<file path="config.mk">
export PLATFORM = ihp-sg13g2
export DESIGN_NAME = pipe_hazard_ctrl
export DESIGN_NICKNAME = d
export VERILOG_FILES = /design/src/rtl/pipe_hazard_ctrl.sv
export SDC_FILE = /design/constraint.sdc
export NUM_CORES = 1
export LEC_CHECK = 0
export BUFFER_PORTS_ARGS = -buffer_cell sg13g2_buf_2
export CAP_MARGIN = 5
export CORE_ASPECT_RATIO = 0.6
export CORE_MARGIN = 25
export CORE_UTILIZATION = 30
export CTS_CLUSTER_SIZE = 5
export DETAILED_ROUTE_END_ITERATION = 6
export SYNTH_ARGS = -nofsm -noshare
export SYNTH_HDL_FRONTEND = slang
export SYNTH_SLANG_ARGS = --single-unit
</file>
<file path="constraint.sdc">
create_clock -name clk -period 3.3 [get_ports clk]
set_input_delay 0.165 -clock clk [delete_from_list [all_inputs] [get_ports clk]]
set_output_delay 0.165 -clock clk [all_outputs]
set_load 0.02 [all_outputs]
</file>
<file path="src/rtl/pipe_hazard_ctrl.sv">
// Stall/flush sequencer for the 5-stage pipeline: load-use interlock, taken-branch
// flush, data-memory wait freeze with timeout to HALT, and saturating perf counters.
module pipe_hazard_ctrl #(
    parameter int CNT_W       = 16,
    parameter int MEM_TIMEOUT = 64
) (
    input  logic             clk,
    input  logic             rst_n,
    input  logic             idex_memread,
    input  logic [4:0]       idex_rt,
    input  logic [4:0]       ifid_rs,
    input  logic [4:0]       ifid_rt,
    input  logic             exmem_memread,
    input  logic             exmem_memwrite,
    input  logic             branch_taken,
    input  logic             dmem_ready,
    output logic             pc_en,
    output logic             ifid_en,
    output logic             ifid_flush,
    output logic             idex_en,
    output logic             idex_bubble,
    output logic             exmem_en,
    output logic             exmem_bubble,
    output logic             memwb_bubble,
    output logic             dmem_req,
    output logic             halted,
    output logic [CNT_W-1:0] stall_cnt,
    output logic [CNT_W-1:0] flush_cnt
);
    localparam int WAIT_W = $clog2(MEM_TIMEOUT + 1);

    typedef enum logic [1:0] {RUN, MEM_WAIT, HALT} state_t;

    state_t            state, state_nxt;
    logic [WAIT_W-1:0] wait_cnt, wait_nxt;
    logic              stall_inc, flush_inc;
    logic              mem_access, load_use;

    assign mem_access = exmem_memread | exmem_memwrite;
    assign load_use   = idex_memread && (idex_rt != 5'd0) &&
                        ((idex_rt == ifid_rs) || (idex_rt == ifid_rt));

    always_ff @(posedge clk or negedge rst_n) begin
        if (!rst_n) begin
            state     <= RUN;
            wait_cnt  <= '0;
            stall_cnt <= '0;
            flush_cnt <= '0;
        end else begin
            state    <= state_nxt;
            wait_cnt <= wait_nxt;
            if (stall_inc && stall_cnt != '1) stall_cnt <= stall_cnt + 1'b1;
            if (flush_inc && flush_cnt != '1) flush_cnt <= flush_cnt + 1'b1;
        end
    end

    always_comb begin
        state_nxt    = state;
        wait_nxt     = wait_cnt;
        stall_inc    = 1'b0;
        flush_inc    = 1'b0;
        pc_en        = 1'b1;
        ifid_en      = 1'b1;
        ifid_flush   = 1'b0;
        idex_en      = 1'b1;
        idex_bubble  = 1'b0;
        exmem_en     = 1'b1;
        exmem_bubble = 1'b0;
        memwb_bubble = 1'b0;
        dmem_req     = mem_access;
        halted       = 1'b0;
        case (state)
            RUN: begin
                if (mem_access && !dmem_ready) begin
                    pc_en        = 1'b0;
                    ifid_en      = 1'b0;
                    idex_en      = 1'b0;
                    exmem_en     = 1'b0;
                    memwb_bubble = 1'b1;
                    stall_inc    = 1'b1;
                    wait_nxt     = WAIT_W'(1);
                    state_nxt    = (MEM_TIMEOUT == 1) ? HALT : MEM_WAIT;
                end else if (branch_taken) begin
                    // Branch alongside a memory op is illegal: the flush is dropped.
                    if (!mem_access) begin
                        ifid_flush   = 1'b1;
                        idex_bubble  = 1'b1;
                        exmem_bubble = 1'b1;
                        flush_inc    = 1'b1;
                    end
                end else if (load_use) begin
                    pc_en       = 1'b0;
                    ifid_en     = 1'b0;
                    idex_bubble = 1'b1;
                    stall_inc   = 1'b1;
                end
            end
            MEM_WAIT: begin
                if (!dmem_ready) begin
                    pc_en        = 1'b0;
                    ifid_en      = 1'b0;
                    idex_en      = 1'b0;
                    exmem_en     = 1'b0;
                    memwb_bubble = 1'b1;
                    stall_inc    = 1'b1;
                    wait_nxt     = wait_cnt + 1'b1;
                    // This cycle brings the count of frozen cycles to MEM_TIMEOUT.
                    if (wait_cnt >= WAIT_W'(MEM_TIMEOUT - 1)) state_nxt = HALT;
                end else begin
                    wait_nxt  = '0;
                    state_nxt = RUN;
                end
            end
            HALT: begin
                pc_en    = 1'b0;
                ifid_en  = 1'b0;
                idex_en  = 1'b0;
                exmem_en = 1'b0;
                dmem_req = 1'b0;
                halted   = 1'b1;
            end
            default: state_nxt = RUN;
        endcase
    end
endmodule

</file>
==> metrics.cfg, run 1 <==
[cells_and_area]
stdcell_count = 310
area_growth_pct = 19.7
post-route-util = 0.372
postLayoutCellArea_um2 = 4810
final.fill_count = 852
nets = 327
layout_common_cells = 63 x buf_2, 41 x dfrbpq_1, 26 x xor2_1
antennaDiodeCount = 0
final_common_cell = buf_2
drive_gt1_frac = 0.281

[timing]
rsz0062_at_grt = false
setup_ws_ns = 1.64
fin_skew_ns = 0.00316
fmax_ghz = 0.601
whs_ns = 0.219
finalCriticalPeriod_ns = 1.66
fin_setup_tns_ns = 0
tightest_slew_ns = 0.281
maxSlewViolCount = 0
relSlewSlack = 0.888
hold_viol_final = 0
post-route-period-util = 0.504
setup-violations-final = 0
drv_fanout = 0

[critical_path]
startpoint_type = register
rr_endpoint = stall_cnt[7]
critPathMaxFanout = 8
crit_type = reg2reg
crit_slowest_cell = nand4_1
ff2ff_path_depth = 7
critPathLaunch = stall_cnt[1]
crit_required_ns = 3.35
crit_buf_inv = 1
critPathCapture = stall_cnt[7]
cp_cell_sequence = and4_2, nand4_1, nor4_2, or4_2, buf_1, a21oi_1, xor2_1
reg2reg_slack_ns = 1.64
cpLargestDelayFamily = simple AND/OR/NAND/NOR gates
critPathArrivalTime_ns = 1.72
end_kind = register
cpPeakStageDelay_ns = 0.24
path_depth = 7
r2r-start = stall_cnt[1]

[die]
tap_cells = 0
dieWidth_um = 199
die_h_um = 140
fp.dieArea_um2 = 27900
start_util = 0.311
coreArea_um2 = 12900
rows = 23
io_pins = 64

[route]
drt_iter0_markers = 60
dr.pass1.iters = 4
wirelength_um = 8180
wl_per_cell_um = 26.4
viasPerCell = 5.82
route.detailed.drc = 0
dr_total_vias = 1805
ant_nets = 0

[clocking]
ctsHtreeMaxLevel = 3
clock_latency_ns = 0.17
cts-root-buf = buf_8
cts_num_sinks = 41
cts_made_buffers = 9
ctsResizeCount = 0
cts_tree = done
cts_setup_buffers = 0
clk_pin_slew_worst_paths_ns = 0.03
cts.path.max_buffers = 2
cts_hold_buf = 0

[grt]
globalRoute.totalOverflow = 0
top_usage_layer = Metal2
grt_pass1_vias = 1942
antenna_found_initial = 0
grt_usage = 0.0411
gr-usage-metal2 = 0.0915
grt_pass1_wl_um = 12800
metal3_usage = 0.0742
grt_max_degree = 9
metal4_usage = 0

[power]
p_per_area_nw_per_um2 = 298
ir_drop_mv = 3.25
total_leakage_power_nw = 528
power_mw = 1.44

[logic_synthesis]
yosys.cell_types.count = 33
yosys_warnings = 1
ys_ff_latch = 41
synth.net_count = 252
synthFlopType = dfrbpq_1
syn_inst = 230
yosysSeqAreaShare = 0.500
avgSynthCellArea_um2 = 17.5
syn_area_um2 = 4020

[hold_path]
hold_path_class = in2async

[status]
status = complete, no violations

[placement]
dpl_cell_area_um2 = 4560
dpl.hpwl_um = 6670
port_buffers = 63
post-place-cells = 294
place_ws_ns = 1.63
routabilityCongestion = 0.504

[job]
max-cap-violations = 0

## routing by layer
| metal | vias to the layer above | part of all wire | routed length (µm) |
|---|---|---|---|
| Metal4 | 0 | 0.0068 | 56 |
| Metal3 | 8 | 0.49 | 3990 |
| Metal5 | - | 0 | 0 |
| Metal1 | 974 | - | - |
| Metal2 | 823 | 0.51 | 4130 |
## registers in the layout, summed over array words and instances (netlist names)
name       count
flush_cnt     16
stall_cnt     16
state          2
wait_cnt       7
## worst min path at each step
stage	from	to	slack (ns)	cells after the start
after floorplan	rst_n	flush_cnt[0]	0.26	0
after global placement	flush_cnt[2]	flush_cnt[2]	0.28	1
after detailed placement	stall_cnt[10]	stall_cnt[10]	0.28	1
after CTS	rst_n	flush_cnt[1]	0.22	1
after global routing	rst_n	flush_cnt[1]	0.22	1
final	rst_n	flush_cnt[1]	0.22	1
## power breakdown
group / switching [mW] / total [mW] / internal, mW
clock network: 0.136 / 0.343 / 0.207
logic: 0.135 / 0.238 / 0.103
registers: 0.0676 / 0.854 / 0.787
total: 0.339 / 1.44 / 1.10
## Yosys cell counts, drive strengths merged, types with 5 or more instances
cell type	count	area (µm²)
o21ai	17	154
a21oi	19	216
nor3	6	61.7
nand3	17	154
buf	9	102
nand2	18	134
a21o	5	65.3
xor2	26	377
xnor2	12	174
dfrbpq	41	2010
and4	5	74.4
nor2	15	109
nor2b	6	54.4
or2	5	47.2
inv	9	49.0
## cell families (layout without fill, tap and decap cells)
| logic type | count (synthesis) | after routing | share of synthesized area |
|---|---|---|---|
| AO/OA/AOI/OAI | 42 | 42 | 0.111 |
| buffers and inverters | 18 | 98 | 0.0375 |
| flip-flops | 41 | 41 | 0.500 |
| XOR/XNOR | 38 | 38 | 0.137 |
| AND/OR/NAND/NOR | 91 | 91 | 0.214 |
## worst reg2reg max path: stages (launching register included)
cell	delay [ns]
dfrbpq_1	0.22
and4_2	0.23
nand4_1	0.24
nor4_2	0.20
or4_2	0.17
buf_1	0.24
a21oi_1	0.13
xor2_1	0.11
## final cells by class
cell class	instances	area [µm²]	share of cell area
Inverter	9	49.0	0.0102
Clock buffer	9	212	0.0441
Multi-Input combinational cell	171	1860	0.387
Timing Repair Buffer	73	644	0.134
Clock inverter	7	38.1	0.00792
Sequential cell	41	2010	0.417
No activity file was read; power rests on OpenSTA's default activity.
==> inputs of run 2 (changes only) <==
clock period = 1.4 ns   (was 3.3 ns; I/O delays follow)
==> run 2 against run 1 <==
Net effect: die area unchanged; first-iteration DRC count increased by 37%; combinational power grew to 2.7 times the previous value; routed wire length rose by 3.5%; critical path type unchanged; largest cell class unchanged.
==> metrics.cfg, run 2 (synthesis gave the netlist of run 1 again) <==
[critical_path]
startpoint_type = register
crit_type = reg2reg
critPathArrivalTime_ns = 1.36
crit_required_ns = 1.46
end_kind = register
critPathMaxFanout = 3

[grt]
antenna_found_initial = 0
grt_max_degree = 9
grt_usage = 0.0408
grt_pass1_wl_um = 12800
globalRoute.totalOverflow = 0
grt_pass1_vias = 1962

[placement]
place_ws_ns = 0.0438
dpl.hpwl_um = 6860
post-place-cells = 309
routabilityCongestion = 0.498
port_buffers = 63

[timing]
setup-violations-final = 0
post-route-period-util = 0.934
relSlewSlack = 0.888
drv_fanout = 0
finalCriticalPeriod_ns = 1.31
setup_ws_ns = 0.0927
maxSlewViolCount = 0
whs_ns = 0.132
fmax_ghz = 0.765
hold_viol_final = 0
tightest_slew_ns = 0.280
fin_skew_ns = 0.00224

[power]
ir_drop_mv = 5.64
power_frac_clock = 0.233
swShare = 0.236
total_leakage_power_nw = 521
seqPwrFrac = 0.578
intPower_mw = 2.62
power_mw = 3.42
power.switching_uw = 806
p_comb_frac = 0.190
p_per_area_nw_per_um2 = 686

[cells_and_area]
antennaDiodeCount = 0
area_growth_pct = 24.2
final_common_cell = buf_2
post-route-util = 0.386
nets = 348
drive_gt1_frac = 0.272
stdcell_count = 331
final.fill_count = 825
layout_common_cells = 64 x buf_2, 41 x dfrbpq_1, 28 x buf_1, 26 x xor2_1
top_regs = flush_cnt x16, stall_cnt x16, wait_cnt x7

[die]
fp.dieArea_um2 = 27900
dieWidth_um = 199
start_util = 0.311
die_h_um = 140
io_pins = 64
coreArea_um2 = 12900
tap_cells = 0
rows = 23

[route]
viasPerCell = 5.74
drt_iter0_markers = 82
route.detailed.drc = 0
dr_total_vias = 1900
ant_nets = 0
wirelength_um = 8470
dr.pass1.iters = 4
wl_per_cell_um = 25.6

[status]
status = complete, no violations

[clocking]
ctsHtreeMaxLevel = 3
cts_made_buffers = 9
cts_tree = done
cts_num_sinks = 41
cts-root-buf = buf_8
cts.path.max_buffers = 2
clk_pin_slew_worst_paths_ns = 0.03
clock_latency_ns = 0.17

[job]
max-cap-violations = 0

[hold_path]
hold_path_class = in2async

run 2: cell types whose count changed in the layout (fill, tap and decap cells not counted), sizes merged:
| cell | change |
|---|---|
| buf | +21 |
run 2: cell type report:
type	count	area, µm²	share of cell area
repair buffers	94	822	0.165
clock inverters	7	38.1	0.00764
inverters	9	49.0	0.00982
multi-input cells	171	1860	0.373
flip-flops and latches	41	2010	0.403
clock buffers	9	212	0.0425
run 2: metal layers:
layer / routed length (µm) / up-vias / share of wire / GRT usage
Metal3: 3890 / 18 / 0.46 / 0.0717
Metal4: 59 / 0 / 0.0070 / 0
Metal2: 4520 / 863 / 0.53 / 0.0936
Metal1: - / 1019 / - / -
Metal5: 0 / - / 0 / 0
run 2: path summary, 6_finish.rpt:
kind	startpoint	to	slack, ns	depth (start not counted)
min in group clk	dmem_ready	state[0]	0.19	4
hold reg to reg	flush_cnt[2]	flush_cnt[2]	0.29	1
max in group asynchronous	rst_n	stall_cnt[1]	0.90	3
setup reg to reg	stall_cnt[3]	stall_cnt[13]	0.09	7
hold / removal	rst_n	wait_cnt[5]	0.13	1
setup / recovery	stall_cnt[3]	stall_cnt[13]	0.09	7
run 2: power groups by stage:
stage	Sequential [mW]	Clock, mW	Combinational, mW
detailed placement	1.99	0	0.657
global route	2.00	0.862	0.721
global placement	1.98	0	0.652
CTS	1.98	0.817	0.658
finish	1.98	0.797	0.649
floorplan	2.09	0	0.242
run 2: metrics by stage:
step | TNS, ns | instance area (µm²)
global placement | 0 | 4700
floorplan | 0 | 4020
finish | 0 | 4990
global route | -0.000178 | 4990
detailed placement | 0 | 4700
CTS | 0 | 4950
run 2: worst max-delay path: stages, from the launching register on:
cell and delay, ns:
dfrbpq_1 0.18, and4_2 0.19, nand4_1 0.17, buf_1 0.13
or2_2 0.15, nor3_1 0.14, and4_1 0.19, nor2_1 0.04
run 2: repair_timing:
action	CTS	global route
setup endpoints to repair	0	14
resized for setup	0	0
setup buffers	0	6
hold buffers	0	0
==> inputs of run 3 (changes only) <==
GPL_TIMING_DRIVEN = 0   (was unset)
PLACE_DENSITY = 0.57   (was unset)
==> run 3 against run 2 <==
Net effect: maximum frequency decreased by 3.4%; die area stayed put; routed wire length grew 1.7%; non-clock buffer count grew 8; hold slack gained 0.062 ns; sequential power about the same; critical path depth rose by 2; clock skew about the same; clock-buffer cell count is the same; core utilization rose by 1.7 points; total power grew 1.7%.
==> metrics.cfg, run 3 (synthesis gave the netlist of run 1 again) <==
[route]
wl_per_cell_um = 25.4
wirelength_um = 8610
drt_iter0_markers = 76
dr_total_vias = 1854
viasPerCell = 5.47
route.detailed.drc = 0
dr.pass1.iters = 4
ant_nets = 0

[hold_path]
hold_path_class = in2reg
hold_path.startpoint = dmem_ready
worstHoldPathCells = 4

[placement]
dpl_cell_area_um2 = 4670
port_buffers = 63
routabilityCongestion = 0.495
dpl.hpwl_um = 6670

[timing]
fin_skew_ns = 0.00264
whs_ns = 0.194
relSlewSlack = 0.905
fmax_ghz = 0.739
post-route-period-util = 0.967
rsz0062_at_grt = true
drv_fanout = 0
hold_viol_final = 0
fin_setup_tns_ns = 0
tightest_slew_ns = 0.237
setup-violations-final = 0
finalCriticalPeriod_ns = 1.35
maxSlewViolCount = 0

[grt]
globalRoute.totalOverflow = 0
antenna_found_initial = 0
grt_pass1_wl_um = 13100
grt_pass1_vias = 2025
grt_usage = 0.0419
grt_max_degree = 9

[die]
start_util = 0.311
fp.dieArea_um2 = 27900
io_pins = 64
rows = 23
tap_cells = 0
coreArea_um2 = 12900
dieWidth_um = 199
die_h_um = 140

[critical_path]
crit_type = reg2reg
r2r-start = stall_cnt[2]
critPathArrivalTime_ns = 1.40
critPathLaunch = stall_cnt[2]
critPathMaxFanout = 4
end_kind = register
ff2ff_path_depth = 9
startpoint_type = register
crit_required_ns = 1.44

[cells_and_area]
antennaDiodeCount = 0
postLayoutCellArea_um2 = 5210
top_regs = flush_cnt x16, stall_cnt x16, wait_cnt x7
area_growth_pct = 29.6
nets = 356
final_common_cell = buf_2
layout_common_cells = 68 x buf_2, 37 x dfrbpq_1, 28 x buf_1, 26 x xor2_1
drive_gt1_frac = 0.324

[clocking]
cts-root-buf = buf_8
cts_made_buffers = 9
ctsHtreeMaxLevel = 3
cts.path.max_buffers = 2
cts_tree = done
cts_num_sinks = 41
clock_latency_ns = 0.17
clk_pin_slew_worst_paths_ns = 0.03

[status]
status = complete, no violations

[power]
total_leakage_power_nw = 513
ir_drop_mv = 6.47
power_mw = 3.48
p_per_area_nw_per_um2 = 668

[job]
max-cap-violations = 0

## run 3: changes by cell type in the layout (fill, tap and decap cells not counted), sizes merged
| cell | change |
|---|---|
| buf | +8 |
## run 3: timing repair
action / CTS / global route
endpoints found under the setup margin: 24 / 20
resized for setup: 15 / 8
pin swaps: 5 / 11
hold buffers: 0 / 0
setup buffers: 7 / 14
## run 3: worst max-delay path, cell delays in order (launching register included)
cell      delay (ns)
dfrbpq_2        0.20
and4_2          0.19
nand4_1         0.10
buf_2           0.12
nor4_2          0.16
a21o_2          0.14
buf_8           0.09
buf_1           0.07
a21oi_2         0.06
xor2_1          0.10
## run 3: cell type report
| class | instances | area, µm² |
|---|---|---|
| Multi-Input combinational cell | 171 | 1910 |
| Timing Repair Buffer | 93 | 885 |
| Buffer | 9 | 102 |
| Inverter | 9 | 49.0 |
| Fill cell | 812 | 7730 |
| Clock buffer | 9 | 212 |
| Sequential cell | 41 | 2020 |
| Clock inverter | 7 | 38.1 |
## run 3: per-stage QoR
step	utilization	std cells	setup WS [ns]
global route	0.403	339	-0.0437
floorplan	-	230	0.00888
global placement	0.355	293	-0.0937
CTS	0.390	327	0.00200
finish	0.403	339	0.0463
detailed placement	0.361	304	-0.377
## run 3: power breakdown
group / total (mW) / switching (mW) / internal [mW]
combinational: 0.670 / 0.363 / 0.307
clock: 0.809 / 0.321 / 0.487
sequential: 2.00 / 0.137 / 1.86
total: 3.48 / 0.821 / 2.66
## run 3: path summary, 6_finish.rpt
check / slack, ns / end
hold / removal: 0.19 / state[0]
max in group asynchronous: 0.83 / flush_cnt[6]
setup / recovery: 0.05 / stall_cnt[5]
hold reg to reg: 0.29 / stall_cnt[2]
setup reg to reg: 0.05 / stall_cnt[5]
min in group asynchronous: 0.21 / flush_cnt[9]
## run 3: metal layers
layer,global-route usage,up-vias,routed length [µm],part of all wire
Metal2,0.0979,818,4820,0.56
Metal1,-,1034,-,-
Metal3,0.0721,2,3790,0.44
Metal4,0,0,0,0
Metal5,0,-,0,0
